<file path="config.mk">
export PLATFORM = asap7
export DESIGN_NAME = cmd_sequencer
export DESIGN_NICKNAME = d
export VERILOG_FILES = /design/src/rtl/cmd_seq_pkg.sv /design/src/rtl/cmd_list_mem.sv /design/src/rtl/cmd_sequencer.sv
export SDC_FILE = /design/constraint.sdc
export NUM_CORES = 1
export LEC_CHECK = 0
export ABC_AREA = 1
export BUFFER_PORTS_ARGS = -buffer_cell BUFx3_ASAP7_75t_R
export CORE_AREA = 1 1 24.8 25
export CORNER = WC
export CTS_CLUSTER_SIZE = 20
export DETAILED_ROUTE_END_ITERATION = 7
export DIE_AREA = 0 0 25.8 26
export HOLD_SLACK_MARGIN = 15.0
export PLACE_DENSITY_LB_ADDON = 0.3
export SYNTH_ARGS = -nofsm -noshare
export SYNTH_HDL_FRONTEND = slang
export SYNTH_HIERARCHICAL = 1
export SYNTH_MINIMUM_KEEP_SIZE = 0
export SYNTH_SLANG_ARGS = --single-unit
</file>
<file path="constraint.sdc">
# times in ps, capacitances in fF
create_clock -name clk -period 410 [get_ports clk]
set_input_delay 61.5 -clock clk [delete_from_list [all_inputs] [get_ports clk]]
set_output_delay 61.5 -clock clk [all_outputs]
set_load 3 [all_outputs]
</file>
<file path="src/rtl/cmd_seq_pkg.sv">
// Shared types and constants for the command sequencer: FSM states, error codes,
// the default acknowledge byte and Knight command encodings used by the benches.
package cmd_seq_pkg;

    localparam int CMD_W = 16;

    typedef enum logic [2:0] {
        S_IDLE,
        S_ISSUE,
        S_WAIT_SNT,
        S_WAIT_RESP,
        S_FINISH
    } state_t;

    typedef enum logic [1:0] {
        ERR_NONE  = 2'd0,
        ERR_NAK   = 2'd1,
        ERR_TMO   = 2'd2,
        ERR_ABORT = 2'd3
    } err_code_t;

    localparam logic [7:0] ACK_VAL_DEFAULT = 8'hA5;

    // Knight opcodes live in the top nibble of a command word.
    localparam logic [3:0]       MOVE_OPC         = 4'h4;
    localparam logic [3:0]       MOVE_FANFARE_OPC = 4'h5;
    localparam logic [CMD_W-1:0] CAL_GYRO         = 16'h2000;

endpackage

</file>
<file path="src/rtl/cmd_list_mem.sv">
// Command list storage: DEPTH x 16 register array, one write port,
// combinational read port, no reset.
module cmd_list_mem
    import cmd_seq_pkg::*;
#(
    parameter int DEPTH = 16,
    localparam int AW   = $clog2(DEPTH)
) (
    input  logic             clk,
    input  logic             we,
    input  logic [AW-1:0]    waddr,
    input  logic [CMD_W-1:0] wdata,
    input  logic [AW-1:0]    raddr,
    output logic [CMD_W-1:0] rdata
);

    logic [CMD_W-1:0] mem [DEPTH];

    always_ff @(posedge clk) begin
        if (we) begin
            mem[waddr] <= wdata;
        end
    end

    assign rdata = mem[raddr];

endmodule

</file>
<file path="src/rtl/cmd_sequencer.sv">
// Plays a stored list of Knight commands into RemoteComm and checks each ACK.
// Optional macro CMD_SEQ_RETRY_EN: re-issue a timed-out command up to MAX_RETRY times.
module cmd_sequencer
    import cmd_seq_pkg::*;
#(
    parameter int          DEPTH        = 16,
    parameter int          TIMEOUT_CLKS = 50_000_000,
    parameter logic [7:0]  ACK_VAL      = ACK_VAL_DEFAULT,
    parameter int          MAX_RETRY    = 2,
    localparam int         AW           = $clog2(DEPTH),
    localparam int         CW           = $clog2(DEPTH) + 1
) (
    input  logic             clk,
    input  logic             rst_n,
    input  logic             load,
    input  logic [CMD_W-1:0] load_cmd,
    input  logic             clear,
    input  logic             start,
    input  logic             abort,
    output logic [CMD_W-1:0] cmd,
    output logic             snd_cmd,
    input  logic             cmd_snt,
    input  logic             resp_rdy,
    input  logic [7:0]       resp,
    output logic [CW-1:0]    count,
    output logic             full,
    output logic             ovf,
    output logic             busy,
    output logic             done,
    output logic             err,
    output logic [1:0]       err_code,
    output logic [AW-1:0]    idx
);

    localparam int          TMR_W    = (TIMEOUT_CLKS > 1) ? $clog2(TIMEOUT_CLKS) : 1;
    localparam logic [TMR_W-1:0] TMO_LAST = TMR_W'(TIMEOUT_CLKS - 1);

    state_t           state, state_nxt;
    logic [AW-1:0]    idx_nxt;
    logic [CW-1:0]    count_nxt;
    logic [CMD_W-1:0] cmd_nxt, rdata;
    logic             snd_nxt, ovf_nxt, done_nxt, err_nxt, we, tmr_clr, tmo;
    err_code_t        code_nxt;
    logic [TMR_W-1:0] tmr;

`ifdef CMD_SEQ_RETRY_EN
    localparam int RTY_W = (MAX_RETRY > 0) ? $clog2(MAX_RETRY + 1) : 1;
    logic [RTY_W-1:0] rty;
    logic             rty_inc, rty_clr;
`endif

    cmd_list_mem #(.DEPTH(DEPTH)) u_mem (
        .clk   (clk),
        .we    (we),
        .waddr (count[AW-1:0]),
        .wdata (load_cmd),
        .raddr (idx),
        .rdata (rdata)
    );

    assign tmo = (tmr == TMO_LAST);

    always_comb begin
        state_nxt = state;
        idx_nxt   = idx;
        count_nxt = count;
        cmd_nxt   = cmd;
        snd_nxt   = 1'b0;
        ovf_nxt   = ovf;
        done_nxt  = done;
        err_nxt   = err;
        code_nxt  = err_code_t'(err_code);
        we        = 1'b0;
        tmr_clr   = 1'b0;
`ifdef CMD_SEQ_RETRY_EN
        rty_inc   = 1'b0;
        rty_clr   = 1'b0;
`endif
        unique case (state)
            S_IDLE: begin
                if (clear) begin
                    count_nxt = '0;
                    ovf_nxt   = 1'b0;
                    done_nxt  = 1'b0;
                    err_nxt   = 1'b0;
                    code_nxt  = ERR_NONE;
                end else begin
                    if (load) begin
                        if (full) begin
                            ovf_nxt = 1'b1;
                        end else begin
                            we        = 1'b1;
                            count_nxt = count + CW'(1);
                        end
                    end
                    if (start) begin
                        done_nxt = 1'b0;
                        err_nxt  = 1'b0;
                        code_nxt = ERR_NONE;
                        if (count == '0) begin
                            done_nxt  = 1'b1;
                            state_nxt = S_FINISH;
                        end else begin
                            idx_nxt   = '0;
                            state_nxt = S_ISSUE;
`ifdef CMD_SEQ_RETRY_EN
                            rty_clr   = 1'b1;
`endif
                        end
                    end
                end
            end
            S_ISSUE, S_WAIT_SNT, S_WAIT_RESP: begin
                // Abort outranks any response or timeout seen in the same cycle.
                if (abort) begin
                    err_nxt   = 1'b1;
                    code_nxt  = ERR_ABORT;
                    state_nxt = S_FINISH;
                end else if (state == S_ISSUE) begin
                    cmd_nxt   = rdata;
                    snd_nxt   = 1'b1;
                    tmr_clr   = 1'b1;
                    state_nxt = S_WAIT_SNT;
                end else if (state == S_WAIT_SNT && cmd_snt) begin
                    tmr_clr   = 1'b1;
                    state_nxt = S_WAIT_RESP;
                end else if (state == S_WAIT_RESP && resp_rdy) begin
                    if (resp == ACK_VAL) begin
`ifdef CMD_SEQ_RETRY_EN
                        rty_clr = 1'b1;
`endif
                        if (CW'(idx) == count - CW'(1)) begin
                            done_nxt  = 1'b1;
                            state_nxt = S_FINISH;
                        end else begin
                            idx_nxt   = idx + AW'(1);
                            state_nxt = S_ISSUE;
                        end
                    end else begin
                        err_nxt   = 1'b1;
                        code_nxt  = ERR_NAK;
                        state_nxt = S_FINISH;
                    end
                end else if (state != S_ISSUE && tmo) begin
`ifdef CMD_SEQ_RETRY_EN
                    if (rty < RTY_W'(MAX_RETRY)) begin
                        rty_inc   = 1'b1;
                        state_nxt = S_ISSUE;
                    end else begin
                        err_nxt   = 1'b1;
                        code_nxt  = ERR_TMO;
                        state_nxt = S_FINISH;
                    end
`else
                    err_nxt   = 1'b1;
                    code_nxt  = ERR_TMO;
                    state_nxt = S_FINISH;
`endif
                end
            end
            S_FINISH: state_nxt = S_IDLE;
            default:  state_nxt = S_IDLE;
        endcase
    end

    // Registered outputs: every port reflects the state the FSM is entering.
    always_ff @(posedge clk) begin
        if (!rst_n) begin
            state    <= S_IDLE;
            idx      <= '0;
            count    <= '0;
            cmd      <= '0;
            snd_cmd  <= 1'b0;
            full     <= 1'b0;
            ovf      <= 1'b0;
            busy     <= 1'b0;
            done     <= 1'b0;
            err      <= 1'b0;
            err_code <= ERR_NONE;
        end else begin
            state    <= state_nxt;
            idx      <= idx_nxt;
            count    <= count_nxt;
            cmd      <= cmd_nxt;
            snd_cmd  <= snd_nxt;
            full     <= (count_nxt == CW'(DEPTH));
            ovf      <= ovf_nxt;
            busy     <= (state_nxt == S_ISSUE) || (state_nxt == S_WAIT_SNT) ||
                        (state_nxt == S_WAIT_RESP);
            done     <= done_nxt;
            err      <= err_nxt;
            err_code <= code_nxt;
        end
    end

    // Wait timer saturates at the timeout value instead of wrapping.
    always_ff @(posedge clk) begin
        if (!rst_n || tmr_clr || (state != S_WAIT_SNT && state != S_WAIT_RESP)) begin
            tmr <= '0;
        end else if (!tmo) begin
            tmr <= tmr + TMR_W'(1);
        end
    end

`ifdef CMD_SEQ_RETRY_EN
    always_ff @(posedge clk) begin
        if (!rst_n || rty_clr) begin
            rty <= '0;
        end else if (rty_inc) begin
            rty <= rty + RTY_W'(1);
        end
    end
`endif

endmodule

</file>
* Word-level counts from Yosys, hierarchy flattened
Memory sizes are Yosys's and may differ from the RTL's. A register that Yosys moved wholly into a read port is not among the register bits.
Index checks and enable logic that the tools add are counted.
** Operators by class
- Reduce and logical (&&, ||, !) cells :: 22
- Multiplexer cells :: 67
- Bitwise gates (word level) :: 3
- Add/sub/neg operators :: 4
- Equality and inequality tests :: 28
** Operators by type and width (count)
- $mux 4 :: 9
- $mux 1 :: 31
- $mux 3 :: 10
- $add 26x1->26 const B :: 1
- $eq 26x26->1 const B :: 1
- $mux 5 :: 4
- $ne 2x2->1 const B :: 10
- $mux 2 :: 8
- $eq 3x2->1 const B :: 4
- $reduce_and 10->1 :: 1
- $ne 3x3->1 const B :: 3
- $eq 8x8->1 const B :: 1
- $ne 4x4->1 const B :: 2
- $pmux 4 s2 :: 1
- $reduce_and 8->1 :: 1
- $eq 3x1->1 const B :: 2
- $ne 3x2->1 const B :: 2
- $pmux 3 s2 :: 1
- $reduce_and 3->1 :: 2
- $reduce_and 6->1 :: 1
- $reduce_bool 2->1 :: 3
- $reduce_or 3->1 :: 2
- $add 5x1->5 const B :: 1
- $eq 4x5->1 :: 1
- 12 further kinds :: 22
** Word-level totals
- Output and inout bits :: 33
- Memory bits (writable) :: 256
- Logic and storage cells :: 136
- Memories kept :: 1
- Input bits :: 32
- Register bits after elaboration :: 46
** Memories
- u_mem.mem :: depth 16, bits a word 16, read ports 1, clocked after memory_dff 1, write ports 1, line cmd_list_mem.sv:17 : logic [CMD_W-1:0] mem [DEPTH];

* Logic depth before layout (Yosys ltp)
Gate-level depths: netlist of the first run.
- Word-level depth :: 12
- Depth in mapped cells :: 12
- Gate-level depth less buffers :: 11

* Cells and area by module
Netlist of the first run, hierarchy kept.
** Modules (own cells, without submodules)
- cmd_list_mem :: cells an instance 1416, area each 194.570 µm², times used 1, sequential area each 74.650 µm²
- cmd_sequencer :: cells an instance 459, area each 56.512 µm², times used 1, sequential area each 18.079 µm²

* Worst setup path after synthesis of the first run
OpenSTA, ideal clock, no wires.
- Path kind :: reg-to-reg
- Start :: register state[2]
- End :: memory u_mem.mem[13][10]
- Stages on the path, launching flop included :: 9
- Path buffers :: 1
- Arrival :: 436.6 ps
- Path slack :: -55.4 ps
- Path through :: DFFHQNx1 -> AND3x4 -> AND3x4 -> AND2x2 -> INVx1 -> OR4x1 -> BUFx3 -> AND2x2 -> NOR2x2
** Between the ends
- Word-level cells in the longest chain between the ends :: 4
** Ends and longest elaborated chain
- from (decl) :: line cmd_sequencer.sv:38 : state_t state, state_nxt;
- from (signal assigned) :: line cmd_sequencer.sv:181 : state <= state_nxt;
- $logic_not 3->1 :: line cmd_sequencer.sv:79 : unique case (state)
- $mux 1 :: line cmd_sequencer.sv:79
- net we :: line cmd_sequencer.sv:42 : logic snd_nxt, ovf_nxt, done_nxt, err_nxt, we, tmr_clr, tmo;
- $mux 1 :: line cmd_list_mem.sv:20 : if (we) begin
- $mux 1 (implied by the code) :: line cmd_list_mem.sv:21 : mem[waddr] <= wdata;
- to (decl) :: line cmd_list_mem.sv:17
The timed path passes the listed nets, and every way through them passes these cells.

* Worst setup path after layout of the first run
- Start :: register state[0]
- End :: memory u_mem.mem[9][7]
Same word-level chain as after synthesis.

==> summary.txt, run 1 <==
Detailed routing
  – WL final: 5600 µm
  – Residual DRC count: 0
  – Number of DRC markers in iteration 0: 197
  – Pre-antenna DRT Iters: 4
  – M4 WL: 370 µm
  – Via count of the routed design: 16600
  – Wire length on M2: 2220 µm
  – Vias per inst: 7.25
  – ANT nets after route: 0
  – Routed wire length per instance: 2.45 µm
  – WL M3: 2890 µm

Synth
  – Yosys cell types: 36
  – Leading area contributor after synthesis: DFFHQNx1
  – Synth Flop Type: DFFHQNx1
  – Register area share after synthesis: 36.9%
  – Synth cell count leaders: 362 x NAND2x1, 318 x DFFHQNx1, 264 x OAI21x1, 197 x AOI21x1, 114 x OA21x2
  – Yosys reg bits: 318
  – Yosys top cell area share: 36.9%
  – Syn Area/Cell: 0.134 µm²
  – Synthesis warning total: 33
  – Syn Inst Count: 1875
  – Dominant cells by area after synthesis: DFFHQNx1 37%, NAND2x1 13%, OAI21x1 12%
  – Async set or reset register ratio after synthesis: 0%
  – Most common cell in the netlist: NAND2x1
  – Syn nets: 1907
  – Synthesized area: 251 µm²

Power and ir drop
  – Switching fraction of total power: 24.6%
  – Clock power share: 35.2%
  – Static leakage: 4870 nW
  – P_int: 0.00117 W
  – Register share of total power: 53.2%
  – Combinational group share of total power: 11.6%
  – Ratio of total power to cell area: 5170 nW/µm²
  – VDD IR max: 0.00258 V
  – Sw power: 0.000383 W

CTS
  – Root buf cell: BUFx8
  – Htree depth: 1
  – Worst-case clock buffer depth: 3
  – TritonCTS Sinks: 318
  – Worst-Skew Late Latency: 132 ps
  – Clock buffer count from CTS: 20
  – CTS tree: done
  – Clock transition at path regs: 22 ps

Timing
  – Fin crit share: 107%
  – Final setup vio count: 231
  – Max Slew Vio Count: 0
  – Skew final: 15.1 ps
  – Max Clk Rate: 2.27 GHz
  – Setup TNS: -3382 ps
  – PnR worst setup slack: -30.5 ps
  – Worst slew pin tran: 130 ps
  – Fin. Hold Viols: 0
  – RSZ-0062 raised after global routing: true
  – Rel. slew slack: 59.3%
  – Tmin final: 440 ps

Min path
  – Worst Min Path Start: load_cmd[9]
  – HP Class: in2reg
  – Hold path cells: 4
  – Hold worst-path end: u_mem/mem[9][9]

Placement
  – Placed Area: 266 µm²
  – Post-DP HPWL: 3620 µm
  – Port-buffer cells: 64
  – Dpl ws: -23.6 ps
  – Final GP Congestion: 0.561
  – Placed cell count: 2132

Floorplanning
  – Initial Utilization: 44.5%
  – Die Wd: 25.8 µm
  – Core Region: 565 µm²
  – # rows: 88
  – # IOs: 65
  – Die ar.: 671 µm²
  – Die height: 26 µm

Global route
  – Vias in the first global route: 15200
  – Largest net degree at the start of global routing: 30
  – GRT overflow: 0
  – Global-route wire length before repair: 8080 µm
  – Overall Global Routing Usage: 9.30%

Run status
  – Failing checks: setup timing
  – Outcome: finished, violations left

Worst setup path
  – Worst Path Arrival: 542 ps
  – Crit-path max FO: 5
  – Critical Path End Type: register
  – Reg2reg setup slack: -30 ps
  – FF-to-FF path depth: 9
  – Worst setup SP type: register
  – RR Startpoint: state[0]
  – Kind of critical path: reg2reg
  – Reg2reg end: u_mem/mem[9][7]
  – Worst Path Required: 512 ps

Final layout
  – ANT cells: 0
  – Finished Layout Cells: 2289
  – Area Growth Syn to Fin: 19.6%
  – NumNets Final: 2136
  – Fraction of layout cells with a size suffix above 1: 38.0%
  – Cell area after layout: 300 µm²

Job
  – Max cap viols: 0
-- through the flow --
step / power, W / hold WS, ps / util [%]
after floorplan: 0.000985 / 72.8 / -
after global placement: 0.00101 / 74.9 / 47.1
after detailed placement: 0.00101 / 75.8 / 47.1
after CTS: 0.00155 / 16.4 / 50.1
after global routing: 0.00159 / 17.3 / 53.2
final: 0.00155 / 21.4 / 53.2
-- what timing repair did --
action                     4_1_cts  5_1_grt
gates cloned                     4       31
pin swaps                       18       63
hold endpoints to repair       281        0
setup buffers                   20       49
setup endpoints to repair      285      297
resized for setup              102      221
hold buffers                    26        0
-- worst max path at each step --
stage,cells past startpoint,endpoint,from
floorplan,8,u_mem/mem[13][13],state[2]
global placement,10,idx[0],count[1]
detailed placement,10,idx[0],count[1]
CTS,10,idx[0],count[3]
global route,8,u_mem/mem[13][0],state[1]
finish,9,u_mem/mem[9][7],state[0]
-- critical path, stage by stage (launching register included) --
cell,delay [ps]
DFFHQNx1,86
AND3x4,47
AND3x4,41
AND2x4,36
BUFx6f,28
AND4x2,68
BUFx3,40
BUFx16f,31
NAND2x2,15
OAI21x1,14
-- cell families (layout without fill, tap and decap cells) --
group | after synthesis | count (layout) | share of synthesized area, %
AO/OA/AOI/OAI | 620 | 620 | 27.6
XOR/XNOR | 15 | 15 | 0.964
buffers and inverters | 267 | 504 | 9.04
flip-flops | 318 | 318 | 36.9
AND/OR/NAND/NOR | 655 | 656 | 25.4
-- per-layer routing --
layer / share of wire (%) / up-vias / GRT usage, %
M6: 0 / 0 / 0
M1: - / 6525 / -
M4: 6.6 / 97 / 1.39
M2: 40 / 9354 / 21.9
M5: 2.3 / 0 / 1.54
M7: 0 / - / 0
M3: 52 / 626 / 20.0
-- state kept, by name, indices dropped and copies added, names as in the netlist --
| name | cells |
|---|---|
| err_code | 2 |
| count | 5 |
| done | 1 |
| state | 3 |
| busy | 1 |
| snd_cmd | 1 |
| err | 1 |
| tmr | 26 |
| ovf | 1 |
| full | 1 |
| idx | 4 |
| u_mem/mem | 256 |
| cmd | 16 |
-- power by group through the flow --
| stage | registers (W) | clock network (W) | logic [W] |
|---|---|---|---|
| after detailed placement | 0.000850 | 0 | 0.000164 |
| after global placement | 0.000849 | 0 | 0.000163 |
| after floorplan | 0.000846 | 0 | 0.000138 |
| final | 0.000827 | 0.000546 | 0.000181 |
| after global routing | 0.000829 | 0.000571 | 0.000190 |
| after CTS | 0.000827 | 0.000550 | 0.000172 |
-- layout by cell type (no fill, tap or decap), types with 20 or more instances in the layout --
master | netlist | routed
BUFx6f | 29 | 77
DFFHQNx1 | 318 | 318
NOR2x1 | 89 | 88
AND3x1 | 30 | 27
AND2x2 | 67 | 53
BUFx12f | 16 | 52
AOI21x1 | 197 | 197
BUFx4f | 6 | 20
NAND2x1 | 362 | 248
INVx1 | 100 | 93
OA21x2 | 114 | 114
AO21x1 | 44 | 43
NOR2x2 | 22 | 23
BUFx3 | 42 | 87
OAI21x1 | 264 | 264
BUFx2 | 53 | 119
NAND2x2 | 30 | 144
-- final cells by class --
type                    count  area, µm²
clock buffers              29       7.26
clock inverters             2      0.452
fillers                  2654        264
inverters                 116       6.15
multi-input cells        1291        144
flip-flops and latches    318       92.7
well taps                 176       5.13
repair buffers            354       44.0
repair inverters            3      0.583
No activity file was read; power rests on OpenSTA's default activity.
==> run 2: changes to the inputs <==
--- a/config.mk
+++ b/config.mk
@@ -14,6 +14,7 @@
 export DIE_AREA = 0 0 25.8 26
 export HOLD_SLACK_MARGIN = 15.0
 export PLACE_DENSITY_LB_ADDON = 0.3
+export RECOVER_POWER = 100
 export SYNTH_ARGS = -nofsm -noshare
 export SYNTH_HDL_FRONTEND = slang
 export SYNTH_HIERARCHICAL = 1
==> summary.txt, run 2 (synthesized netlist as in run 1, its figures left out) <==
Power and ir drop
  – Combinational group share of total power: 11.6%
  – VDD IR max: 0.00258 V
  – Static leakage: 4840 nW
  – P_int: 0.00117 W
  – Register share of total power: 53.2%
  – Sw power: 0.000383 W
  – Switching fraction of total power: 24.7%
  – Clock power share: 35.2%
  – Ratio of total power to cell area: 5180 nW/µm²

Worst setup path
  – Critical Path End Type: register
  – CP dominant cell by count: AND3x4
  – CP Cell Sequence: AND3x4 > AND3x4 > AND2x4 > BUFx6f > AND4x2 > BUFx3 > BUFx16f > NAND2x2 > OAI21x1
  – CP max stage cell: DFFHQNx1
  – Worst Path Arrival: 543 ps
  – Worst setup SP type: register
  – Family with the most delay on the worst path: simple AND/OR/NAND/NOR gates
  – Bufs and invs on worst path: 3
  – Worst Path Required: 512 ps
  – Kind of critical path: reg2reg
  – Crit-path max FO: 5
  – Crit path largest cell delay: 86 ps

Final layout
  – Finished Layout Cells: 2289
  – ANT cells: 0
  – FILL cells: 2664
  – Fraction of layout cells with a size suffix above 1: 37.9%
  – Largest register FFs: 256
  – NumNets Final: 2136
  – Most common cell after layout, fill and taps aside: DFFHQNx1
  – Biggest regs: u_mem/mem (256), tmr (26), cmd (16)
  – Area Growth Syn to Fin: 19.4%
  – Commonest cells after routing, fill and taps aside: 318 x DFFHQNx1, 264 x OAI21x1, 249 x NAND2x1
  – Final core occ: 53.1%
  – Top reg by flops: u_mem/mem

CTS
  – Clock transition at path regs: 22 ps
  – Worst-Skew Late Latency: 132 ps
  – TritonCTS Sinks: 318
  – Htree depth: 1
  – Worst-case clock buffer depth: 3
  – Clock buffer count from CTS: 20
  – Root buf cell: BUFx8
  – CTS tree: done

Floorplanning
  – Die ar.: 671 µm²
  – # IOs: 65
  – Die height: 26 µm
  – # rows: 88
  – Core Region: 565 µm²
  – Initial Utilization: 44.5%
  – Die Wd: 25.8 µm

Timing
  – Fin. Hold Viols: 0
  – Tmin final: 442 ps
  – PnR worst setup slack: -31.7 ps
  – Worst slew pin tran: 131 ps
  – Max Clk Rate: 2.26 GHz
  – Max Slew Vio Count: 0
  – RSZ-0062 raised after global routing: true
  – Final setup vio count: 237
  – Rel. slew slack: 59.2%
  – Skew final: 15.1 ps
  – Setup TNS: -3523 ps
  – Fin crit share: 108%

Placement
  – Post-DP HPWL: 3620 µm
  – Port-buffer cells: 64
  – Final GP Congestion: 0.561
  – Dpl ws: -23.6 ps
  – Placed cell count: 2132

Detailed routing
  – ANT nets after route: 0
  – WL final: 5600 µm
  – Routed wire length per instance: 2.45 µm
  – Residual DRC count: 0
  – Pre-antenna DRT Iters: 4
  – Via count of the routed design: 16700
  – Vias per inst: 7.27
  – Number of DRC markers in iteration 0: 209

Run status
  – Failing checks: setup timing
  – Outcome: finished, violations left

Global route
  – Overall Global Routing Usage: 9.30%
  – GRT overflow: 0
  – Vias in the first global route: 15200
  – Largest net degree at the start of global routing: 30
  – Global-route wire length before repair: 8080 µm

Job
  – Max cap viols: 0

Min path
  – HP Class: in2reg
[run 2: area by class of cell]
class	count	area, µm²	share of cell area (%)
sequential	318	92.7	30.9
inverter	116	6.14	2.05
timing repair inverter	3	0.583	0.195
clock buffer	29	7.26	2.42
clock inverter	2	0.452	0.151
timing repair buffer	354	43.6	14.5
multi-input combinational	1291	144	48.0
tap	176	5.13	1.71
[run 2: path summary, 6_finish.rpt]
path | start | endpoint | slack (ps) | depth (start not counted)
worst max-delay path | state[0] | u_mem/mem[9][7] | -32 | 9
worst min-delay path | load_cmd[9] | u_mem/mem[9][9] | 21 | 4
worst max register to register | state[0] | u_mem/mem[9][7] | -32 | 9
worst min register to register | u_mem/mem[12][15] | u_mem/mem[12][15] | 75 | 1
[run 2: what timing repair did]
action / 4_1_cts / 5_1_grt
setup endpoints to repair: 285 / 297
setup buffers: 20 / 49
hold endpoints to repair: 281 / 0
gates cloned: 4 / 31
gates resized for setup: 102 / 221
pin swaps: 18 / 63
hold buffers: 26 / 0
[run 2: stage by stage]
step           cell area [µm²]  total power (W)  hold slack, ps
2_1_floorplan              255         0.000985            72.8
3_3_place_gp               266          0.00101            74.9
3_5_place_dp               266          0.00101            75.8
4_1_cts                    283          0.00155            16.4
5_1_grt                    300          0.00159            17.3
6_report                   300          0.00155            21.5
[run 2: tightest hold or removal path: stages]
cell	delay [ps]
BUFx2	23
BUFx3	48
NAND2x2	28
OAI21x1	10
[run 2: metal layers]
metal,routed length (µm),vias up,global-route usage (%)
M1,-,6525,-
M3,2890,627,20.0
M4,369,94,1.39
M5,124,0,1.54
M2,2220,9405,21.9
M7,0,-,0
M6,0,0,0
[run 2: power groups by stage]
stage	clock (W)	sequential [W]	combinational [W]
3_3_place_gp	0	0.000849	0.000163
4_1_cts	0.000550	0.000827	0.000172
5_1_grt	0.000571	0.000828	0.000189
3_5_place_dp	0	0.000850	0.000164
6_report	0.000546	0.000827	0.000180
2_1_floorplan	0	0.000846	0.000138
==> run 3: changes to the inputs <==
==> constraint.sdc (replaced) <==
# times in ps, capacitances in fF
create_clock -name clk -period 400 [get_ports clk]
set_input_delay 60 -clock clk [delete_from_list [all_inputs] [get_ports clk]]
set_output_delay 60 -clock clk [all_outputs]
set_load 3 [all_outputs]
==> summary.txt, run 3 (synthesized netlist as in run 1, its figures left out) <==
Run status
  – Outcome: finished, violations left
  – Failing checks: setup timing

Job
  – Max cap viols: 0

Timing
  – PnR worst setup slack: -33.1 ps
  – Tmin final: 433 ps
  – Worst slew pin tran: 196 ps
  – Rel. slew slack: 38.6%
  – Skew final: 11.5 ps
  – Max Clk Rate: 2.31 GHz
  – Max Slew Vio Count: 0
  – RSZ-0062 raised after global routing: true
  – Final setup vio count: 261
  – Fin. Hold Viols: 0
  – Fin crit share: 108%

Placement
  – Port-buffer cells: 64
  – Dpl ws: -26.3 ps
  – Placed cell count: 2154
  – Post-DP HPWL: 3610 µm
  – Placed Area: 267 µm²
  – Final GP Congestion: 0.561

Final layout
  – ANT cells: 0
  – Largest register FFs: 256
  – Cell area after layout: 312 µm²
  – Register area: 92.7 µm²
  – Most common cell after layout, fill and taps aside: DFFHQNx1
  – Commonest cells after routing, fill and taps aside: 317 x DFFHQNx1, 264 x OAI21x1, 200 x NAND2x1
  – Fraction of layout cells with a size suffix above 1: 41.6%
  – Finished Layout Cells: 2320
  – Area occupied by multi-input gates: 147 µm²
  – Top reg by flops: u_mem/mem
  – FILL cells: 2638
  – Biggest regs: u_mem/mem (256), tmr (26), cmd (16)
  – NumNets Final: 2170
  – Area Growth Syn to Fin: 24.2%

CTS
  – Worst-Skew Late Latency: 128 ps
  – CTS tree: done
  – Clock transition at path regs: 21 ps
  – Clock buffer count from CTS: 20
  – Root buf cell: BUFx8
  – Htree depth: 1
  – Worst-case clock buffer depth: 3
  – TritonCTS Sinks: 318

Detailed routing
  – WL final: 5880 µm
  – Vias per inst: 7.39
  – WL M3: 3020 µm
  – Top routing layer used: M5
  – Number of DRC markers in iteration 0: 230
  – Residual DRC count: 0
  – ANT nets after route: 0
  – Pre-antenna DRT Iters: 4
  – Wire length on M2: 2310 µm
  – Via count of the routed design: 17200
  – M4 WL: 448 µm
  – Routed wire length per instance: 2.54 µm

Worst setup path
  – Kind of critical path: reg2reg
  – CP Cell Sequence: AND3x4 > AND3x4 > AND2x4 > INVx2 > OR4x2 > BUFx6f > BUFx12f > NOR2x1 > NOR2x2
  – CP dominant cell by count: AND3x4
  – CP max stage cell: DFFHQNx1
  – Worst setup SP type: register
  – Crit-path max FO: 7
  – Crit path largest cell delay: 84 ps
  – Critical Path End Type: register
  – Family with the most delay on the worst path: simple AND/OR/NAND/NOR gates
  – Bufs and invs on worst path: 3
  – Worst Path Arrival: 547 ps
  – FF-to-FF path depth: 9
  – Worst Path Required: 514 ps
  – Critical path depth in cells: 9

Global route
  – Largest net degree at the start of global routing: 26
  – Global-route wire length before repair: 8510 µm
  – Overall Global Routing Usage: 9.92%
  – Vias in the first global route: 15400
  – GRT overflow: 0

Floorplanning
  – # IOs: 65
  – Die Wd: 25.8 µm
  – # rows: 88
  – Initial Utilization: 44.5%
  – Die ar.: 671 µm²
  – Die height: 26 µm
  – Core Region: 565 µm²

Power and ir drop
  – Ratio of total power to cell area: 5100 nW/µm²
  – Total chip power: 0.00159 W
  – Static leakage: 5360 nW
  – VDD IR max: 0.00270 V

Min path
  – Hold path cells: 3
  – HP Class: in2reg
## run 3: cell types whose count changed in the layout (fill, tap and decap cells not counted), moves of 6 or more
cell | previous run | this run
INVx2 | 8 | 14
BUFx12f | 52 | 81
NAND2x2 | 143 | 192
BUFx2 | 145 | 122
BUFx4f | 20 | 13
BUFx6f | 76 | 90
BUFx3 | 62 | 76
NAND2x1 | 249 | 200
## run 3: path summary, 6_finish.rpt
| path | startpoint | end | slack (ps) |
|---|---|---|---|
| max reg2reg | state[2] | u_mem/mem[13][10] | -33 |
| max | state[2] | u_mem/mem[13][10] | -33 |
| min | rst_n | snd_cmd | 25 |
| min reg2reg | u_mem/mem[10][11] | u_mem/mem[10][11] | 75 |
## run 3: through the flow
step	util [%]	setup TNS [ps]	hold slack, ps
after global placement	47.3	-2681	74.8
after global routing	55.2	-6441	20.3
final	55.2	-3956	24.6
after floorplan	-	-8792	72.8
after CTS	52.3	-3318	0.805
after detailed placement	47.3	-3496	75.3
## run 3: worst reg2reg max path, stage delays in order (launching register included)
cell and delay [ps]:
DFFHQNx1 84, AND3x4 46, AND3x4 38, AND2x4 38, INVx2 14, OR4x2 79, BUFx6f 41, BUFx12f 33
NOR2x1 24, NOR2x2 22
## run 3: report_power, final
group	leakage [nW]	switching (W)	total [W]	internal (W)
Combinational	4200	0.0000994	0.000188	0.0000841
Clock	157	0.000258	0.000554	0.000295
Sequential	1000	0.0000346	0.000848	0.000812
Total	5360	0.000392	0.00159	0.00119
## run 3: what timing repair did
item / CTS / global route
setup buffers: 37 / 35
gates cloned: 27 / 22
setup endpoints to repair: 300 / 312
hold endpoints to repair: 266 / 15
hold buffers: 19 / 1
resized for setup: 283 / 241
pin swaps: 43 / 82
## run 3: layout make-up
type	count	share of cell area [%]
flip-flops and latches	318	29.7
multi-input cells	1291	47.3
well taps	176	1.65
repair buffers	387	16.8
clock inverters	2	0.0561
repair inverters	4	0.206
inverters	116	1.96
clock buffers	26	2.30
## run 3: per-layer routing
metal	vias to the layer above	global-route usage [%]
M4	97	1.84
M7	-	0
M1	6589	-
M6	0	0
M2	9699	23.9
M3	768	20.9
M5	0	1.16
